The PDK used here is ASAP7 with modified .lib files: the timing, capacitance and power values were changed, while the .lef, .gds and wire RC files are unchanged. All results below are for the modified .lib, and differ from what the original PDK gives.

[src/rtl/cpu_clk_ctrl.sv]
// Run/step/halt controller for the board-level CPU clock path.
// It issues single-cycle pipeline clock-enable pulses from the system clock.
module cpu_clk_ctrl #(
    parameter int DIV   = 100000000,
    parameter int CNT_W = 27
) (
    input  logic        clk_i,
    input  logic        rst,
    input  logic        run_i,
    input  logic        step_i,
    input  logic        halt_i,
    output logic        cpu_ce_o,
    output logic [1:0]  state_o,
    output logic        halted_o,
    output logic [31:0] ce_cnt_o
);

    typedef enum logic [1:0] {
        IDLE = 2'b00,
        RUN  = 2'b01,
        STEP = 2'b10,
        HALT = 2'b11
    } state_t;

    localparam logic [CNT_W-1:0] DIV_M1 = CNT_W'(DIV - 1);

    logic             run_meta_q, run_s_q;
    logic             step_meta_q, step_s_q, step_d_q;
    logic             step_edge;
    state_t           state_q, state_d;
    logic [CNT_W-1:0] div_cnt_q, div_cnt_d;
    logic             ce_q, ce_d;
    logic             halted_q, halted_d;
    logic [31:0]      ce_cnt_q, ce_cnt_d;

    assign step_edge = step_s_q & ~step_d_q;

    always_comb begin
        // NOTE: every signal gets a default first so no path leaves it unassigned and infers a latch.
        state_d   = state_q;
        div_cnt_d = div_cnt_q;
        ce_d      = 1'b0;
        unique case (state_q)
            IDLE: begin
                if (run_s_q) begin
                    state_d   = RUN;
                    div_cnt_d = '0;
                end else if (step_edge) begin
                    state_d = STEP;
                    ce_d    = 1'b1;
                end
            end
            STEP: state_d = IDLE;
            RUN: begin
                // A breakpoint suppresses even a pulse that is due this cycle.
                if (halt_i) begin
                    state_d = HALT;
                end else if (!run_s_q) begin
                    state_d   = IDLE;
                    div_cnt_d = '0;
                end else if (div_cnt_q == DIV_M1) begin
                    div_cnt_d = '0;
                    ce_d      = 1'b1;
                end else begin
                    div_cnt_d = div_cnt_q + 1'b1;
                end
            end
            HALT: begin
                if (!run_s_q) state_d = IDLE;
            end
            default: state_d = IDLE;
        endcase
        halted_d = (state_d == HALT);
        ce_cnt_d = ce_cnt_q + {31'b0, ce_d};
    end

    // NOTE: asynchronous reset clears every flop, so a pending pulse dies the moment rst falls.
    always_ff @(posedge clk_i or negedge rst) begin
        if (!rst) begin
            run_meta_q  <= 1'b0;
            run_s_q     <= 1'b0;
            step_meta_q <= 1'b0;
            step_s_q    <= 1'b0;
            step_d_q    <= 1'b0;
            state_q     <= IDLE;
            div_cnt_q   <= '0;
            ce_q        <= 1'b0;
            halted_q    <= 1'b0;
            ce_cnt_q    <= '0;
        end else begin
            // NOTE: non-blocking assignments let every flop sample pre-edge values, keeping the sync chain intact.
            run_meta_q  <= run_i;
            run_s_q     <= run_meta_q;
            step_meta_q <= step_i;
            step_s_q    <= step_meta_q;
            step_d_q    <= step_s_q;
            state_q     <= state_d;
            div_cnt_q   <= div_cnt_d;
            ce_q        <= ce_d;
            halted_q    <= halted_d;
            ce_cnt_q    <= ce_cnt_d;
        end
    end

    assign cpu_ce_o = ce_q;
    assign state_o  = state_q;
    assign halted_o = halted_q;
    assign ce_cnt_o = ce_cnt_q;

endmodule

[config.mk]
export PLATFORM = asap7
export DESIGN_NAME = cpu_clk_ctrl
export DESIGN_NICKNAME = d
export VERILOG_FILES = /design/src/rtl/cpu_clk_ctrl.sv
export SDC_FILE = /design/constraint.sdc
export NUM_CORES = 1
export LEC_CHECK = 0
export BUFFER_PORTS_ARGS = -buffer_cell BUFx2_ASAP7_75t_R
export CAP_MARGIN = 20
export CORE_MARGIN = 1.2
export CORE_UTILIZATION = 53
export CORNER = TC
export CTS_CLUSTER_DIAMETER = 20
export CTS_CLUSTER_SIZE = 8
export DETAILED_ROUTE_END_ITERATION = 10
export PLACE_DENSITY = 0.78
export SETUP_SLACK_MARGIN = 40.0
export SYNTH_ARGS = -nofsm -noshare
export SYNTH_HDL_FRONTEND = slang
export SYNTH_SLANG_ARGS = --single-unit
export TC_NLDM_LIB_FILES = /design/modified/asap7sc7p5t_AO_RVT_TT_nldm_211120.lib /design/modified/asap7sc7p5t_INVBUF_RVT_TT_nldm_220122.lib /design/modified/asap7sc7p5t_OA_RVT_TT_nldm_211120.lib /design/modified/asap7sc7p5t_SIMPLE_RVT_TT_nldm_211120.lib /design/modified/asap7sc7p5t_SEQ_RVT_TT_nldm_220123.lib
[constraint.sdc]
# times in ps, capacitances in fF
create_clock -name clk_i -period 560 [get_ports clk_i]
set_clock_uncertainty 20 [all_clocks]
set_input_delay 112 -clock clk_i [delete_from_list [all_inputs] [get_ports clk_i]]
set_output_delay 112 -clock clk_i [all_outputs]
set_load 3 [all_outputs]
[asap7_excerpts/config.mk]
# Excerpt of asap7/config.mk
# A value set with ?= is a default, which the design's own settings replace.
export DONT_USE_CELLS          = *x1p*_ASAP7* *xp*_ASAP7*
export DONT_USE_CELLS          += SDF* ICG*
export PLACE_DENSITY ?= 0.60
export MIN_ROUTING_LAYER       ?= M2
export MIN_CLK_ROUTING_LAYER   ?= M4
export MAX_ROUTING_LAYER       ?= M7
[asap7_excerpts/tech.lef]
# Excerpt of asap7/lef/asap7_tech_1x_201209.lef
LAYER M1
  TYPE ROUTING ;
  DIRECTION VERTICAL ;
  PITCH 0.036 ;
  WIDTH 0.018 ;
END M1
LAYER M2
  TYPE ROUTING ;
  DIRECTION HORIZONTAL ;
  WIDTH 0.018 ;
  PITCH 0.045 0.036 ;
END M2
LAYER M3
  TYPE ROUTING ;
  DIRECTION VERTICAL ;
  PITCH 0.036 ;
  WIDTH 0.018 ;
END M3
LAYER M4
  TYPE ROUTING ;
  DIRECTION HORIZONTAL ;
  PITCH 0.048 ;
  WIDTH 0.024 ;
END M4
LAYER M5
  TYPE ROUTING ;
  DIRECTION VERTICAL ;
  PITCH 0.048 ;
  WIDTH 0.024 ;
END M5
LAYER M6
  TYPE ROUTING ;
  DIRECTION HORIZONTAL ;
  PITCH 0.064 ;
  WIDTH 0.032 ;
END M6
LAYER M7
  TYPE ROUTING ;
  DIRECTION VERTICAL ;
  PITCH 0.064 ;
  WIDTH 0.032 ;
  TYPE ROUTING ;
  DIRECTION VERTICAL ;
END M7
# Excerpt of asap7/lef/asap7sc7p5t_28_R_1x_220121a.lef
SITE asap7sc7p5t
  CLASS CORE ;
  SIZE 0.054 BY 0.270 ;
END asap7sc7p5t
[asap7_excerpts/setRC.tcl]
# Excerpt of asap7/setRC.tcl
# Resistance in kohm and capacitance in fF, per um of wire. Final timing uses extracted values instead.
set_layer_rc -layer M2 -resistance 4.62311E-02 -capacitance 1.84542E-01
set_layer_rc -layer M3 -resistance 3.63251E-02 -capacitance 1.53955E-01
set_layer_rc -layer M4 -resistance 2.03083E-02 -capacitance 1.89434E-01
set_layer_rc -layer M5 -resistance 1.93005E-02 -capacitance 1.71593E-01
set_layer_rc -layer M6 -resistance 1.18619E-02 -capacitance 1.76146E-01
set_layer_rc -layer M7 -resistance 1.25311E-02 -capacitance 1.47030E-01
set_wire_rc -signal -resistance 3.23151E-02 -capacitance 1.73323E-01
set_wire_rc -clock -resistance 5.13971E-02 -capacitance 1.44549E-01
[asap7_excerpts/modified/cells.lib]
/* Modified .lib (not the original ASAP7 values) */
/* An excerpt, not the whole library; the values are the modified ones that the flow read. It holds,
   for a selection of cell families, the type with the most instances after synthesis of run 1. Some
   cells of the worst setup path after layout of run 1 are included. Some of that path's arcs have
   their delay table, with only the index points near the path's slews and loads. Of an arc's
   conditions, only those that set its delay on the path are kept. The other tables are samples, cut
   to their first index points. All files have the units and conditions of the first. Everything
   else is left out. */
/* /design/modified/asap7sc7p5t_AO_RVT_TT_nldm_211120.lib (modified) */
library (asap7sc7p5t_AO_RVT_TT_nldm_211120) {
  delay_model : table_lookup;
  capacitive_load_unit (1,ff);
  leakage_power_unit : "1pW";
  time_unit : "1ps";
  voltage_unit : "1V";
  nom_voltage : 0.7;
  lu_table_template (delay_template_7x7_x1) {
    variable_1 : input_net_transition;
    variable_2 : total_output_net_capacitance;
  }
  cell (AO21x1_ASAP7_75t_R) {
    area : 0.08748;
    leakage_power () {
      value : 246.306;
    }
    pin (Y) {
      direction : output;
      function : "(A1 * A2) + (B)";
      timing () {
        related_pin : "A1";
        timing_sense : positive_unate;
        timing_type : combinational;
        cell_rise (delay_template_7x7_x1) {
          index_1 ("5, 10, 20");
          index_2 ("0.72, 1.44, 2.88");
          values ( \
            "17.5016, 20.9368, 27.1787", \
            "18.6646, 22.098, 28.3343", \
            "20.8007, 24.2378, 30.4868" \
          );
        }
      }
    }
    pin (A1) {
      direction : input;
      capacitance : 0.717272;
    }
    pin (A2) {
      direction : input;
      capacitance : 0.735326;
    }
    pin (B) {
      direction : input;
      capacitance : 0.736251;
    }
  }
}
/* /design/modified/asap7sc7p5t_INVBUF_RVT_TT_nldm_220122.lib (modified) */
library (asap7sc7p5t_INVBUF_RVT_TT_nldm_211120) {
  lu_table_template (delay_template_7x7_x1) {
    variable_1 : input_net_transition;
    variable_2 : total_output_net_capacitance;
  }
  cell (BUFx2_ASAP7_75t_R) {
    area : 0.0729;
    leakage_power () {
      value : 259.209;
    }
    pin (Y) {
      direction : output;
      function : "A";
      timing () {
        related_pin : "A";
        timing_sense : positive_unate;
        timing_type : combinational;
        cell_rise (delay_template_7x7_x1) {
          index_1 ("5, 10, 20");
          index_2 ("1.44, 2.88, 5.76");
          values ( \
            "19.71, 23.5689, 30.5227", \
            "21.7789, 25.5568, 32.638", \
            "25.5389, 29.3422, 36.2654" \
          );
        }
      }
    }
    pin (A) {
      direction : input;
      capacitance : 0.715934;
    }
  }
  cell (INVx1_ASAP7_75t_R) {
    area : 0.04374;
    leakage_power () {
      value : 100.783;
    }
    pin (Y) {
      direction : output;
      function : "!A";
      timing () {
        related_pin : "A";
        timing_sense : negative_unate;
        timing_type : combinational;
        cell_rise (delay_template_7x7_x1) {
          index_1 ("5, 10");
          index_2 ("0.72, 1.44, 2.88");
          values ( \
            "6.83808, 9.74284, 15.4197", \
            "8.61237, 11.4997, 17.1398" \
          );
        }
      }
    }
    pin (A) {
      direction : input;
      capacitance : 0.706718;
    }
  }
}
/* /design/modified/asap7sc7p5t_OA_RVT_TT_nldm_211120.lib (modified) */
library (asap7sc7p5t_OA_RVT_TT_nldm_211120) {
  lu_table_template (delay_template_7x7_x1) {
    variable_1 : input_net_transition;
    variable_2 : total_output_net_capacitance;
  }
  cell (OA21x2_ASAP7_75t_R) {
    area : 0.10206;
    pin (Y) {
      direction : output;
      function : "(A1 * B) + (A2 * B)";
      timing () {
        related_pin : "A2";
        timing_sense : positive_unate;
        timing_type : combinational;
        cell_fall (delay_template_7x7_x1) {
          index_1 ("5, 10, 20");
          index_2 ("2.88, 5.76, 11.52, 23.04");
          values ( \
            "49.2372, 59.627, 77.8762, 112.351", \
            "51.7249, 62.0888, 80.3911, 114.84", \
            "57.4251, 67.8155, 86.0878, 120.585" \
          );
        }
      }
    }
    pin (A1) {
      direction : input;
      capacitance : 0.610152;
    }
    pin (A2) {
      direction : input;
      capacitance : 0.64338;
    }
    pin (B) {
      direction : input;
      capacitance : 0.629919;
    }
  }
  cell (OAI21x1_ASAP7_75t_R) {
    area : 0.11664;
    leakage_power () {
      value : 158.296;
    }
    pin (Y) {
      direction : output;
      function : "(!A1 * !A2) + (!B)";
    }
    pin (A1) {
      direction : input;
      capacitance : 1.22364;
    }
    pin (A2) {
      direction : input;
      capacitance : 1.04775;
    }
    pin (B) {
      direction : input;
      capacitance : 1.37576;
    }
  }
}
/* /design/modified/asap7sc7p5t_SIMPLE_RVT_TT_nldm_211120.lib (modified) */
library (asap7sc7p5t_SIMPLE_RVT_TT_nldm_211120) {
  lu_table_template (delay_template_7x7_x1) {
    variable_1 : input_net_transition;
    variable_2 : total_output_net_capacitance;
  }
  power_lut_template (power_template_7x7_x1) {
    variable_1 : input_transition_time;
    variable_2 : total_output_net_capacitance;
  }
  cell (AND3x1_ASAP7_75t_R) {
    area : 0.08748;
    leakage_power () {
      value : 99.7524;
    }
    pin (Y) {
      direction : output;
      function : "(A * B * C)";
      timing () {
        related_pin : "A";
        timing_sense : positive_unate;
        timing_type : combinational;
        cell_rise (delay_template_7x7_x1) {
          index_1 ("5, 10, 20");
          index_2 ("0.72, 1.44");
          values ( \
            "28.9122, 33.905", \
            "30.6227, 35.6779", \
            "34.4059, 39.3158" \
          );
        }
      }
    }
    pin (A) {
      direction : input;
      capacitance : 0.572062;
    }
    pin (B) {
      direction : input;
      capacitance : 0.536425;
    }
    pin (C) {
      direction : input;
      capacitance : 0.535721;
    }
  }
  cell (NAND2x1_ASAP7_75t_R) {
    area : 0.08748;
    leakage_power () {
      value : 146.889;
    }
    pin (Y) {
      direction : output;
      function : "(!A) + (!B)";
      timing () {
        related_pin : "A";
        timing_sense : negative_unate;
        timing_type : combinational;
        cell_rise (delay_template_7x7_x1) {
          index_1 ("5, 10, 20");
          index_2 ("0.72, 1.44");
          values ( \
            "14.8393, 19.0781", \
            "17.2923, 21.6702", \
            "22.5235, 26.8189" \
          );
        }
      }
    }
    pin (A) {
      direction : input;
      capacitance : 1.15851;
    }
    pin (B) {
      direction : input;
      capacitance : 1.15869;
    }
  }
  cell (NOR2x1_ASAP7_75t_R) {
    area : 0.08748;
    leakage_power () {
      value : 153.457;
    }
    pin (Y) {
      direction : output;
      function : "(!A * !B)";
      timing () {
        related_pin : "A";
        timing_sense : negative_unate;
        timing_type : combinational;
        cell_rise (delay_template_7x7_x1) {
          index_1 ("5, 10");
          index_2 ("0.72, 1.44, 2.88");
          values ( \
            "12.7247, 16.5714, 24.1493", \
            "14.7862, 18.6633, 26.2806" \
          );
        }
      }
    }
    pin (A) {
      direction : input;
      capacitance : 0.981333;
    }
    pin (B) {
      direction : input;
      capacitance : 0.996836;
    }
  }
  cell (OR3x1_ASAP7_75t_R) {
    area : 0.08748;
    pin (Y) {
      direction : output;
      function : "(A) + (B) + (C)";
      timing () {
        related_pin : "B";
        timing_sense : positive_unate;
        timing_type : combinational;
        cell_fall (delay_template_7x7_x1) {
          index_1 ("20, 40");
          index_2 ("1.44, 2.88");
          values ( \
            "43.537, 51.0144", \
            "49.2373, 56.776" \
          );
        }
      }
      timing () {
        related_pin : "C";
        timing_sense : positive_unate;
        timing_type : combinational;
        cell_fall (delay_template_7x7_x1) {
          index_1 ("40, 80");
          index_2 ("0.72, 1.44");
          values ( \
            "43.9115, 48.4818", \
            "50.5651, 55.3295" \
          );
        }
      }
    }
    pin (A) {
      direction : input;
      capacitance : 0.745301;
    }
    pin (B) {
      direction : input;
      capacitance : 0.696858;
    }
    pin (C) {
      direction : input;
      capacitance : 0.697218;
    }
  }
  cell (OR4x1_ASAP7_75t_R) {
    area : 0.10206;
    leakage_power () {
      value : 131.464;
    }
    pin (Y) {
      direction : output;
      function : "(A) + (B) + (C) + (D)";
      internal_power () {
        related_pin : "D";
        rise_power (power_template_7x7_x1) {
          index_1 ("5, 10, 20");
          index_2 ("0.72, 1.44");
          values ( \
            "0.100043, 0.104159", \
            "0.0968452, 0.100765", \
            "0.0927158, 0.095565" \
          );
        }
      }
    }
    pin (A) {
      direction : input;
      capacitance : 0.751181;
    }
    pin (B) {
      direction : input;
      capacitance : 0.695337;
    }
    pin (C) {
      direction : input;
      capacitance : 0.690199;
    }
    pin (D) {
      direction : input;
      capacitance : 0.714712;
    }
  }
  cell (TIEHIx1_ASAP7_75t_R) {
    area : 0.04374;
    leakage_power () {
      value : 1.10481;
    }
    pin (H) {
      direction : output;
      function : "1";
    }
  }
  cell (XNOR2x2_ASAP7_75t_R) {
    area : 0.16038;
    leakage_power () {
      value : 248.364;
    }
    pin (Y) {
      direction : output;
      function : "(A * B) + (!A * !B)";
      timing () {
        related_pin : "B";
        timing_sense : negative_unate;
        timing_type : combinational;
        when : "!A";
        cell_rise (delay_template_7x7_x1) {
          index_1 ("10, 20, 40");
          index_2 ("1.44, 2.88");
          values ( \
            "41.6324, 46.2249", \
            "45.8111, 50.4384", \
            "52.7366, 57.3597" \
          );
        }
      }
      internal_power () {
        related_pin : "B";
        when : "!A";
        rise_power (power_template_7x7_x1) {
          index_1 ("5, 10, 20");
          index_2 ("1.44, 2.88");
          values ( \
            "0.357474, 0.363196", \
            "0.354584, 0.360069", \
            "0.350328, 0.355813" \
          );
        }
      }
    }
    pin (A) {
      direction : input;
      capacitance : 1.06019;
    }
    pin (B) {
      direction : input;
      capacitance : 1.02498;
    }
  }
}
/* /design/modified/asap7sc7p5t_SEQ_RVT_TT_nldm_220123.lib (modified) */
library (asap7sc7p5t_SEQ_RVT_TT_nldm_220123) {
  lu_table_template (delay_template_7x7) {
    variable_1 : input_net_transition;
    variable_2 : total_output_net_capacitance;
  }
  power_lut_template (passive_power_template_7x1) {
    variable_1 : input_transition_time;
  }
  cell (DFFASRHQNx1_ASAP7_75t_R) {
    area : 0.37908;
    leakage_power () {
      value : 401.091;
    }
    pin (QN) {
      direction : output;
      function : "IQN";
      timing () {
        related_pin : "CLK";
        timing_sense : non_unate;
        timing_type : rising_edge;
        cell_fall (delay_template_7x7) {
          index_1 ("40, 80");
          index_2 ("1.44, 2.88");
          values ( \
            "73.0148, 82.6523", \
            "81.7261, 91.3664" \
          );
        }
      }
    }
    pin (CLK) {
      direction : input;
      capacitance : 0.453641;
      internal_power () {
        when : "(!D * !RESETN * !SETN * !QN)";
        rise_power (passive_power_template_7x1) {
          index_1 ("5, 10");
          values ( \
            "0.275024, 0.272031" \
          );
        }
      }
    }
    pin (D) {
      direction : input;
      capacitance : 0.550445;
    }
    pin (RESETN) {
      direction : input;
      capacitance : 0.724994;
    }
    pin (SETN) {
      direction : input;
      capacitance : 1.05786;
    }
    ff (IQN,IQNN) {
      clear : "!SETN";
      clocked_on : "CLK";
      next_state : "!D";
      preset : "!RESETN";
    }
  }
}
Results with the modified .lib:
# --- Word level (Yosys, flattened, before mapping) ---
# Cells that the tools add are included.
classes:
  n_addsub: 2
  eq_ne: 7
  n_mux: 16
  bitwise_logic: 2
  reduce_logical: 3
ops:
  columns: ["op", "count"]
  rows:
  - ["27-bit two-way mux", 4]
  - ["27-bit case mux with 2 select lines", 1]
  - ["32-bit by 1-bit adder with 32-bit output", 1]
  - ["27-bit by 1-bit adder with 27-bit output, second input constant", 1]
  - ["27-bit == test, second input constant", 1]
  - ["2-bit two-way mux", 4]
  - ["2-bit case mux with 4 select lines", 1]
  - ["2-bit == test, second input constant", 3]
  - ["1-bit two-way mux", 5]
  - ["2-bit != test, second input constant", 2]
  - ["3-bit AND reduction", 1]
  - ["2-bit by 1-bit == test with 1-bit output, second input constant", 1]
  - ["2-bit logical NOT", 1]
  - ["1-bit case mux with 2 select lines", 1]
  - ["2-bit nonzero test", 1]
  - ["1-bit AND", 1]
  - ["1-bit NOT", 1]
word_totals:
  ff_bits: 68
  input_bits: 5
  output_inout_bits: 36
  wordCells: 40

# --- Longest topological paths before layout ---
# Gate-level depths: netlist of run 1.
depth:
  depth_word: 6
  ltp_mapped: 8
  ltp_nobuf: 7

# --- Worst setup path before layout of run 1 ---
# No wires, ideal clock.
synth_timing:
  path_type: "register to register"
  from: "register div_cnt_q[4]"
  to: "register div_cnt_q[24]"
  setup_time_ps: 21.4
  arrival_ps: 501.8
  required_time_ps: 518.6
  slack_ps: 16.8
  stages_incl_launch_ff: 9
  path_buffers: 1
  synth_period_minus_slack_ps: 543.2
  cell_sequence: "DFFASRHQNx1 -> OR4x1 -> OR3x1 -> OR3x1 -> BUFx2 -> OR5x1 -> OR5x1 -> XOR2x2 -> AND2x2"
synth_via:
  elab_chain_len: 5
  elab_cells_between_ends: 6
  cone_classes: "1 x add/sub; 1 x eq/ne; 4 x mux"
synth_lines:
  columns: ["item", "line", "rtl"]
  rows:
  - ["start, declared", "31", "logic [CNT_W-1:0] div_cnt_q, div_cnt_d;"]
  - ["start signal, assigned", "98", "div_cnt_q <= div_cnt_d;"]
  - ["27-bit by 1-bit adder with 27-bit output / 27-bit == test (equally long branches)", "65, 61", null]
  - ["27-bit two-way mux *", "61", "end else if (div_cnt_q == DIV_M1) begin"]
  - ["27-bit two-way mux *", "58", "end else if (!run_s_q) begin"]
  - ["27-bit two-way mux *", "56", "if (halt_i) begin"]
  - ["27-bit case mux with 2 select lines *", "43", "unique case (state_q)"]
# Every way passes the cells marked *; elsewhere a longest branch is shown, timed or not. The select of a mux whose other input is x is not followed.
# A chain may end at the register's enable or synchronous reset.

# --- Worst setup path after layout of run 1 ---
layout_timing:
  from: "register ce_cnt_q[10], in the netlist ce_cnt_o[10]"
  to: "register ce_cnt_q[20], in the netlist ce_cnt_o[20]"
layout_via:
  elab_chain_len: 1
layout_lines:
  columns: ["item", "line", "rtl"]
  rows:
  - ["start, declared", "34", "logic [31:0] ce_cnt_q, ce_cnt_d;"]
  - ["start signal, assigned", "101", "ce_cnt_q <= ce_cnt_d;"]
  - ["32-bit by 1-bit adder with 32-bit output", "74", "ce_cnt_d = ce_cnt_q + {31'b0, ce_d};"]
  - ["via ce_cnt_d[20]", "34", null]
# The timed path passes the listed nets, and every way through them passes these cells.

# --- Cells and area after synthesis of run 1, for the excerpt's cell types ---
synth_cells_by_type:
  columns: ["cell", "count", "total_area_um2"]
  rows:
  - ["DFFASRHQNx1", 68, 25.777]
  - ["INVx1", 47, 2.056]
  - ["XNOR2x2", 29, 4.651]
  - ["OR4x1", 29, 2.960]
  - ["OR3x1", 29, 2.537]
  - ["AND3x1", 15, 1.312]
  - ["OAI21x1", 10, 1.166]
  - ["NAND2x1", 8, 0.700]
  - ["BUFx2", 6, 0.437]
  - ["NOR2x1", 4, 0.350]
  - ["AO21x1", 3, 0.262]
  - ["OA21x2", 2, 0.204]
  - ["TIEHIx1", 1, 0.044]
  - ["other types (9)", 54, 6.590]
  - ["total", 305, 49.047]

# --- Cell delays on the worst setup path of the routed design of run 1 ---
# Loads are pin plus wire capacitance. Wire resistance can move a delay away from a plain table lookup.
layout_launch:
  path_type: "register to register"
  launch_clock_arrival_ps: 79.9
layout_path_arcs:
  columns: ["cell", "pins", "edge_in_out", "wire_delay_in_ps", "input_transition_ps", "load_cap_fF", "cell_delay_ps", "out_arrival_ps"]
  rows:
  - ["DFFASRHQNx1", "CLK -> QN", "rise -> fall", 0.0, 41.8, 2.35, 79.4, 159.3]
  - ["OR4x1", "B -> Y", "fall -> fall", 0.3, 37.1, 1.71, 58.9, 218.4]
  - ["OR3x1", "B -> Y", "fall -> fall", 0.2, 27.1, 2.48, 50.8, 269.4]
  - ["OR5x1", "B -> Y", "fall -> fall", 0.3, 31.9, 1.57, 64.5, 334.3]
  - ["OR4x1", "D -> Y", "fall -> fall", 0.1, 28.9, 0.68, 51.5, 385.9]
  - ["OA21x2", "A2 -> Y", "fall -> fall", 0.0, 18.9, 6.25, 68.4, 454.3]
  - ["OR3x1", "C -> Y", "fall -> fall", 0.7, 51.6, 0.98, 47.5, 502.5]
  - ["XNOR2x2", "B -> Y", "fall -> rise", 0.0, 18.0, 0.73, 42.7, 545.2]
layout_capture:
  arrival_ps: 545.3
  required_time_ps: 598.8
  slack_ps: 53.5

Results with the modified .lib:
==> results of run 1 <==
power by group through the flow:
stage / sequential (mW) / combinational, mW / clock (mW)
6_report: 0.146 / 0.0799 / 0.102
5_1_grt: 0.147 / 0.0841 / 0.107
4_1_cts: 0.146 / 0.0802 / 0.102
3_5_place_dp: 0.151 / 0.0770 / 0
3_3_place_gp: 0.150 / 0.0762 / 0
2_1_floorplan: 0.148 / 0.0596 / 0
state kept, by name, indices dropped and copies added, names as in the netlist:
| name | cells |
|---|---|
| state_o | 2 |
| cpu_ce_o | 1 |
| step_d_q | 1 |
| div_cnt_q | 27 |
| run_meta_q | 1 |
| step_s_q | 1 |
| run_s_q | 1 |
| halted_o | 1 |
| step_meta_q | 1 |
| ce_cnt_o | 32 |
final cells by class:
class,count,area (um^2)
Fill cell,485,30.6
Inverter,47,2.06
Tie cell,68,2.97
Clock buffer,14,1.50
Clock inverter,2,0.102
Tap cell,70,2.04
Timing Repair Buffer,58,4.55
Multi-Input combinational cell,183,20.7
Sequential cell,68,25.8
kinds of logic (layout without fill, tap and decap cells):
logic type | count (synthesis) | count (layout) | synth area share, %
and+or+nand+nor | 121 | 121 | 23.5
buffers and inverters | 53 | 121 | 5.08
DFF | 68 | 68 | 52.6
other | 1 | 68 | 0.0892
xor gates and xnor gates | 44 | 44 | 14.5
AOI/OAI and AO/OA | 18 | 18 | 4.28
timing repair:
action,in CTS,in global routing
setup buffers,5,7
endpoints found under the hold margin,0,0
pin swaps,1,4
setup endpoints to repair,9,15
layout by cell type (no fill, tap or decap), drive strengths merged, types with 2 or more instances in the layout:
cell	netlist	layout
NAND2	8	8
XOR2	12	12
AND3	15	15
OR5	15	15
INV	47	49
AO21	3	3
OR3	29	29
OA21	2	2
AND2	13	13
NOR2	4	4
OAI21	10	10
DFFASRHQN	68	68
TIEHI	1	68
XNOR2	32	32
OR4	29	29
OR2	6	6
BUF	6	72
AOI21	2	2
routing by layer:
metal / GRT usage, % / vias up
M1: - / 1220
M2: 16.3 / 1871
M3: 13.8 / 190
M4: 1.89 / 30
M5: 2.76 / 0
M6: 0 / 0
M7: 0 / -
per-stage QoR:
step	power (mW)	hold WS (ps)	util (%)	cell area, um^2	worst slack, ps
after floorplan	0.207	29.7	-	52.0	38.8
after global placement	0.226	30.5	63.2	57.1	33.6
after detailed placement	0.228	31.5	63.2	57.1	28.6
after CTS	0.328	7.46	65.5	59.1	43.2
after global routing	0.338	3.11	66.1	59.7	41.0
final	0.328	7.65	66.1	59.7	53.5
worst paths after layout:
path,end
setup / recovery,ce_cnt_o[20]$_DFF_PN0_
hold reg to reg,step_s_q$_DFF_PN0_
min in group asynchronous,div_cnt_q[14]$_DFFE_PN0P_
setup reg to reg,ce_cnt_o[20]$_DFF_PN0_
hold / removal,step_meta_q$_DFF_PN0_
max in group asynchronous,ce_cnt_o[12]$_DFF_PN0_
==> results.toml, run 1 <==
[global_route]
grt_pass1_wl_um = 1380
grt_use_total_pct = 7.08
grt_max_degree = 39
grt_pass1_vias = 3044
grt-ovfl-total = 0

[layout]
fin_nets = 440
drive_above_1_share_pct = 30.9
antenna_cells = 0
layout.cells.non_filler = 510
area_growth_pct = 21.8

[setup_path]
slowest_stage = "DFFASRHQNx1"
crit_path_end_kind = "flop"
rrSetupSlack_ps = 53
worstRegToRegCells = 7
critPathRequiredTime_ps = 599
cpPeakStageDelay_ps = 79
cp_num_buf_inv = 0
regToRegStartpoint = "ce_cnt_o[10]$_DFF_PN0_"
critPathMaxFanout = 7
crit_cells = 7
path_class = "reg -> reg"
crit_arrival_ps = 545
path_cells = "OR4x1 > OR3x1 > OR5x1 > OR4x1 > OA21x2 > OR3x1 > XNOR2x2"
critPathLaunchType = "flop"
cp_top_family = "simple AND/OR/NAND/NOR gates"
critical_path.startpoint = "ce_cnt_o[10]$_DFF_PN0_"

[power_and_ir_drop]
power_density_mw_per_mm2 = 5490
p_switching_mw = 0.119
sequentialPowerShare_pct = 44.5
pwr-share-comb_pct = 24.4
peakVddDrop_mv = 1.97
p_int_mw = 0.209
swShare_pct = 36.3
power.leakage_nw = 67.6
clock_power_share_pct = 31.2

[synth]
synth.most_common_cell = "DFFASRHQNx1"
yosys-top-cells-count = "68 x DFFASRHQNx1, 47 x INVx1, 29 x OR3x1, 29 x OR4x1, 29 x XNOR2x2"
ys_top_cells_by_area = "DFFASRHQNx1 53%, XNOR2x2 9.5%, OR4x1 6.0%"
ys.flop_type = "DFFASRHQNx1"
synth.largest_area_cell = "DFFASRHQNx1"
synthCells = 305
yosys_warnings = 1
syn_area_per_cell_um2 = 0.161
ys_types = 22
yosysSeqAreaShare_pct = 52.6
ys_async_sr_fraction_pct = 100
yosys.area.top_type_share_pct = 52.6
synth_seq_cells = 68
synth.cell_area_um2 = 49.0

[sta]
slew_headroom_pct = 40.5
finalSetupViolations = 0
max_freq_mhz = 1970
hold_violations = 0
tns_ps = 0
worstMarginPinSlew_ps = 190
period_needed_ps = 507
finalCritPeriodShare_pct = 90.5
slew_violations = 0
rsz0062_at_grt = "no"

[placement]
place.gp.congestion = 0.536
hpwl_um = 609
port_buffers = 40
dp.cells = 482

[floorplan]
die_area_um2 = 144
core-area_um2 = 90.3
ios = 41
num_rows = 35
die_w_um = 12.0
start_util_pct = 54.3
die_h_um = 12.0

[route]
vias = 3311
drt-m2-wl_um = 320
drt_iter0_markers = 106
ant_nets = 0
dr_wl_m4_um = 77
m3_length_um = 416
highest_layer = "M5"
wirelength_um = 844
routedWlPerCell_um = 1.65
drtPass1Iterations = 4
vias_per_cell = 6.49
remaining_drc_errors = 0

[cts]
holdBufCountCts = 0
clockBufferDepth = 2
root_buffer = "BUFx2"
htreeDepth = 3
postCtsResizedCells = 0
clk_latency_ps = 80
tritoncts = "built"
numCtsBuffers = 9
cts.sinks = 68
clk_pin_slew_ps = 42

[worst_hold_path]
hold_class = "in -> reg"
holdCritStartpoint = "step_i"
hold-path-cell-count = 1

[status]
status = "completed"

[run]
max_cap_viol_count = 0
Note: power is estimated with default switching activity, not from simulation.
==> run 2, diff against run 1 <==
- CORE_MARGIN: 1.2 -> not set
- CORE_UTILIZATION: 53 -> 55
- CTS_BUF_LIST: not set -> BUFx4_ASAP7_75t_R
- PLACE_DENSITY: 0.78 -> 0.8
Results with the modified .lib:
==> run 2 against run 1 <==
Effect of this change:
- count of clock-buffer cells in the layout is 3 lower
- core utilization grew 3.0 points
- maximum frequency shrank 2.9%
==> results.toml, run 2 (same netlist as run 1, synthesis figures left out) <==
[cts]
holdBufCountCts = 0
cts.sinks = 68
root_buffer = "BUFx4"
clockBufferDepth = 2
numCtsBuffers = 9
postCtsResizedCells = 0
tritoncts = "built"
clk_pin_slew_ps = 27
clk_latency_ps = 76
htreeDepth = 3

[floorplan]
core-area_um2 = 86.3
ios = 41
die_h_um = 11.4
start_util_pct = 56.9
die_w_um = 11.4
num_rows = 34
die_area_um2 = 131

[sta]
slew_headroom_pct = 40.6
finalCritPeriodShare_pct = 93.1
tns_ps = 0
slew_violations = 0
max_freq_mhz = 1920
hold_violations = 0
finalSetupViolations = 0
rsz0062_at_grt = "yes"
worstMarginPinSlew_ps = 190
whs_ps = 15.3
period_needed_ps = 522

[placement]
port_buffers = 40
hpwl_um = 575
place.gp.congestion = 0.547
placed_area_um2 = 57.6

[route]
remaining_drc_errors = 0
vias_per_cell = 6.35
routedWlPerCell_um = 1.55
wirelength_um = 789
ant_nets = 0
drtPass1Iterations = 4
drt_iter0_markers = 105
vias = 3232

[run]
max_cap_viol_count = 0

[power_and_ir_drop]
power.leakage_nw = 67.6
peakVddDrop_mv = 1.85
power_density_mw_per_mm2 = 5360

[setup_path]
regToRegStartpoint = "ce_cnt_o[9]$_DFF_PN0_"
rrSetupSlack_ps = 38
path_class = "reg -> reg"
worstRegToRegCells = 7
regToRegEndpoint = "ce_cnt_o[26]$_DFF_PN0_"
critPathLaunchType = "flop"
critPathRequiredTime_ps = 608
critPathMaxFanout = 7
crit_arrival_ps = 570
crit_path_end_kind = "flop"

[layout]
largest_register_ffs = 32
final_area_um2 = 59.7
fin_nets = 441
most-common-layout-cells = "68 x DFFASRHQNx1, 68 x TIEHIx1, 47 x INVx1, 40 x BUFx2"
fillCellCount = 421
area_growth_pct = 21.6
antenna_cells = 0
drive_above_1_share_pct = 31.3

[global_route]
grt_pass1_wl_um = 1340
grt_use_total_pct = 7.56
grt-ovfl-total = 0
grt_max_degree = 50
grt_pass1_vias = 3046

[worst_hold_path]
whs_endpoint = "step_meta_q$_DFF_PN0_"
hold_class = "in -> reg"
hold-path-cell-count = 1
holdCritStartpoint = "step_i"

[status]
status = "completed"
## run 2: changes by cell type in the layout (fill, tap and decap cells not counted), sizes merged
cell  before  now
BUF       72   70
INV       49   52
## run 2: how the worst max path moves through the flow
stage / slack (ps) / cells after the start / endpoint / from
global placement: 48 / 7 / ce_cnt_o[5]$_DFF_PN0_ / halt_i
CTS: 43 / 7 / ce_cnt_o[26]$_DFF_PN0_ / ce_cnt_o[10]$_DFF_PN0_
global route: 32 / 7 / ce_cnt_o[26]$_DFF_PN0_ / ce_cnt_o[9]$_DFF_PN0_
finish: 38 / 7 / ce_cnt_o[26]$_DFF_PN0_ / ce_cnt_o[9]$_DFF_PN0_
detailed placement: 40 / 7 / ce_cnt_o[26]$_DFF_PN0_ / ce_cnt_o[8]$_DFF_PN0_
floorplan: 39 / 8 / div_cnt_q[24]$_DFFE_PN0P_ / div_cnt_q[4]$_DFFE_PN0P_
## run 2: worst max-delay path: stages (launching register included)
cell         delay [ps]
DFFASRHQNx1          76
OR4x1                61
OR3x1                50
OR5x1                71
OR4x1                54
OA21x2               71
OR5x1                72
XNOR2x1              38
## run 2: stage by stage
step / setup WS [ps] / power, mW / cells / utilization, %
2_1_floorplan: 38.8 / 0.207 / 372 / -
3_3_place_gp: 47.9 / 0.226 / 487 / 66.8
3_5_place_dp: 39.5 / 0.227 / 487 / 66.8
4_1_cts: 43.0 / 0.320 / 505 / 68.8
5_1_grt: 32.4 / 0.331 / 509 / 69.2
6_report: 38.5 / 0.320 / 509 / 69.2
## run 2: final cells by class
cell class	count	area (um^2)	share of cell area (%)
Sequential cell	68	25.8	43.2
Multi-Input combinational cell	183	20.7	34.8
Timing Repair Buffer	59	4.64	7.77
Tie cell	68	2.97	4.99
Inverter	47	2.06	3.45
Tap cell	68	1.98	3.32
Clock buffer	11	1.12	1.88
Clock inverter	5	0.379	0.635
## run 2: power breakdown
group / internal, mW / switching (mW) / total (mW) / leakage (nW)
Sequential: 0.128 / 0.0189 / 0.147 / 16.2
Combinational: 0.0302 / 0.0486 / 0.0789 / 48.1
Clock: 0.0419 / 0.0526 / 0.0945 / 3.30
## run 2: routing by layer
| metal | wire [um] | vias to the layer above | track usage (%) |
|---|---|---|---|
| M5 | 26 | 0 | 2.46 |
| M2 | 297 | 1784 | 17.5 |
| M6 | 0 | 0 | 0 |
| M7 | 0 | - | 0 |
| M1 | - | 1223 | - |
| M3 | 392 | 193 | 14.5 |
| M4 | 72 | 32 | 2.83 |
## run 2: what timing repair did
action / 4_1_cts / 5_1_grt
setup endpoints to repair: 2 / 9
setup buffers: 2 / 4
pin swaps: 0 / 3
==> run 3, diff against run 2 <==
- REMOVE_ABC_BUFFERS: not set -> 1
Results with the modified .lib:
==> run 3 against run 2 <==
Effect of this change:
- routed wire length rose by 4.1%
- via count up 1.8%
- clock power down 4.7%
- final cell count decreased by 0.59%
- core utilization fell by 0.29 points
- setup slack improved by 12 ps
- combinational power rose by 5.7%
- first-iteration DRC count is 0.95% higher
- count of clock-buffer cells in the layout is 1 higher
- flip-flop and latch count unchanged
- critical path type unchanged
- largest power group unchanged
- highest routed layer unchanged
==> results.toml, run 3 (same netlist as run 1, synthesis figures left out) <==
[status]
status = "completed"

[power_and_ir_drop]
power_density_mw_per_mm2 = 5380
power.leakage_nw = 66.6
swShare_pct = 36.4
peakVddDrop_mv = 1.62
clock_power_share_pct = 28.2
p_switching_mw = 0.116
power_mw = 0.320
p_int_mw = 0.203
sequentialPowerShare_pct = 45.8
pwr-share-comb_pct = 26.1

[setup_path]
critPathMaxFanout = 7
path_class = "reg -> reg"
endpoint = "ce_cnt_o[26]$_DFF_PN0_"
crit_cells = 7
regToRegStartpoint = "ce_cnt_o[9]$_DFF_PN0_"
regToRegEndpoint = "ce_cnt_o[26]$_DFF_PN0_"
path_cells = "OR4x1 > OR3x1 > OR5x1 > OR4x1 > OA21x2 > OR5x1 > XNOR2x1"
critical_path.startpoint = "ce_cnt_o[9]$_DFF_PN0_"
cpPeakStageDelay_ps = 75
slowest_stage = "DFFASRHQNx1"
cp_top_family = "simple AND/OR/NAND/NOR gates"
rrSetupSlack_ps = 51
critPathLaunchType = "flop"
crit_path_end_kind = "flop"
critPathRequiredTime_ps = 607
cp_num_buf_inv = 0
crit_arrival_ps = 556
worstRegToRegCells = 7

[global_route]
grt_pass1_vias = 3040
grt-ovfl-total = 0
grt_use_total_pct = 7.81
grt_pass1_wl_um = 1360
grt_max_degree = 46

[sta]
finalCritPeriodShare_pct = 91.0
fin_ws_ps = 50.7
rsz0062_at_grt = "no"
hold_violations = 0
slew_headroom_pct = 31.2
tns_ps = 0
max_freq_mhz = 1960
finalSetupViolations = 0
slew_violations = 0
worstMarginPinSlew_ps = 220
period_needed_ps = 509

[layout]
drive_above_1_share_pct = 30.8
antenna_cells = 0
largest_register_ffs = 32
area_growth_pct = 21.1
fin_nets = 440
most-common-layout-cells = "68 x DFFASRHQNx1, 68 x TIEHIx1, 47 x INVx1, 40 x BUFx2"
fillCellCount = 441

[route]
vias = 3291
routedWlPerCell_um = 1.62
remaining_drc_errors = 0
m3_length_um = 423
ant_nets = 0
drt_iter0_markers = 106
vias_per_cell = 6.50
drt-m2-wl_um = 288
dr_wl_m4_um = 82
drtPass1Iterations = 4
wirelength_um = 821

[run]
max_cap_viol_count = 0

[floorplan]
num_rows = 34
die_area_um2 = 131
die_h_um = 11.4
ios = 41
die_w_um = 11.4
core-area_um2 = 86.3
start_util_pct = 56.9

[worst_hold_path]
hold_class = "in -> reg"

[placement]
port_buffers = 40
preCtsSetupSlack_ps = 27.2
hpwl_um = 601
place.gp.congestion = 0.561

[cts]
clk_pin_slew_ps = 25
htreeDepth = 3
tritoncts = "built"
clockBufferDepth = 2
root_buffer = "BUFx4"
numCtsBuffers = 9
clk_latency_ps = 75
holdBufCountCts = 0
cts.sinks = 68
run 3: stage by stage:
stage / instance area (um^2) / std cells / util [%] / hold slack (ps)
floorplan: 51.5 / 366 / - / 29.7
global placement: 57.3 / 484 / 66.4 / 30.0
detailed placement: 57.3 / 484 / 66.4 / 30.5
CTS: 58.8 / 500 / 68.2 / 15.9
global route: 59.4 / 506 / 68.9 / 12.1
finish: 59.4 / 506 / 68.9 / 16.7
run 3: worst register-to-register path, stage delays in order, from the launching register on:
cell and delay [ps]:
DFFASRHQNx1 75, OR4x1 61, OR3x1 51, OR5x1 70
OR4x1 53, OA21x2 68, OR5x1 67, XNOR2x1 36
run 3: worst min path at each step:
stage | start | cells after the start | endpoint | slack (ps)
after global placement | run_meta_q$_DFF_PN0_ | 1 | run_s_q$_DFF_PN0_ | 30
after CTS | step_i | 1 | step_meta_q$_DFF_PN0_ | 16
after detailed placement | step_meta_q$_DFF_PN0_ | 1 | step_s_q$_DFF_PN0_ | 31
after floorplan | run_meta_q$_DFF_PN0_ | 1 | run_s_q$_DFF_PN0_ | 30
final | step_i | 1 | step_meta_q$_DFF_PN0_ | 17
after global routing | step_i | 1 | step_meta_q$_DFF_PN0_ | 12
run 3: timing repair:
action	in CTS	in global routing
pin swaps	2	5
gates resized for setup	0	3
setup endpoints to repair	10	11
setup buffers	2	6
run 3: cell type report:
class | instances | area, um^2 | area share [%]
clock buffers | 12 | 1.22 | 2.06
flip-flops and latches | 68 | 25.8 | 43.4
inverters | 47 | 2.06 | 3.46
tie cells | 68 | 2.97 | 5.01
well taps | 68 | 1.98 | 3.34
repair buffers | 58 | 4.55 | 7.66
multi-input cells | 183 | 20.7 | 34.9
clock inverters | 2 | 0.117 | 0.196
run 3: layer usage:
metal  vias to the layer above  share of wire (%)  track usage, %
M4                          31                 10            2.58
M7                           -                  0               0
M2                        1823                 35            17.3
M1                        1219                  -               -
M3                         218                 52            15.7
M5                           0                3.2            2.92
M6                           0                  0               0
run 3: power by group through the flow:
stage	logic, mW	clock network (mW)	registers, mW
final	0.0834	0.0901	0.146
after global routing	0.0877	0.0950	0.147
after CTS	0.0799	0.0902	0.147
after detailed placement	0.0792	0	0.150
after global placement	0.0783	0	0.150
after floorplan	0.0560	0	0.148
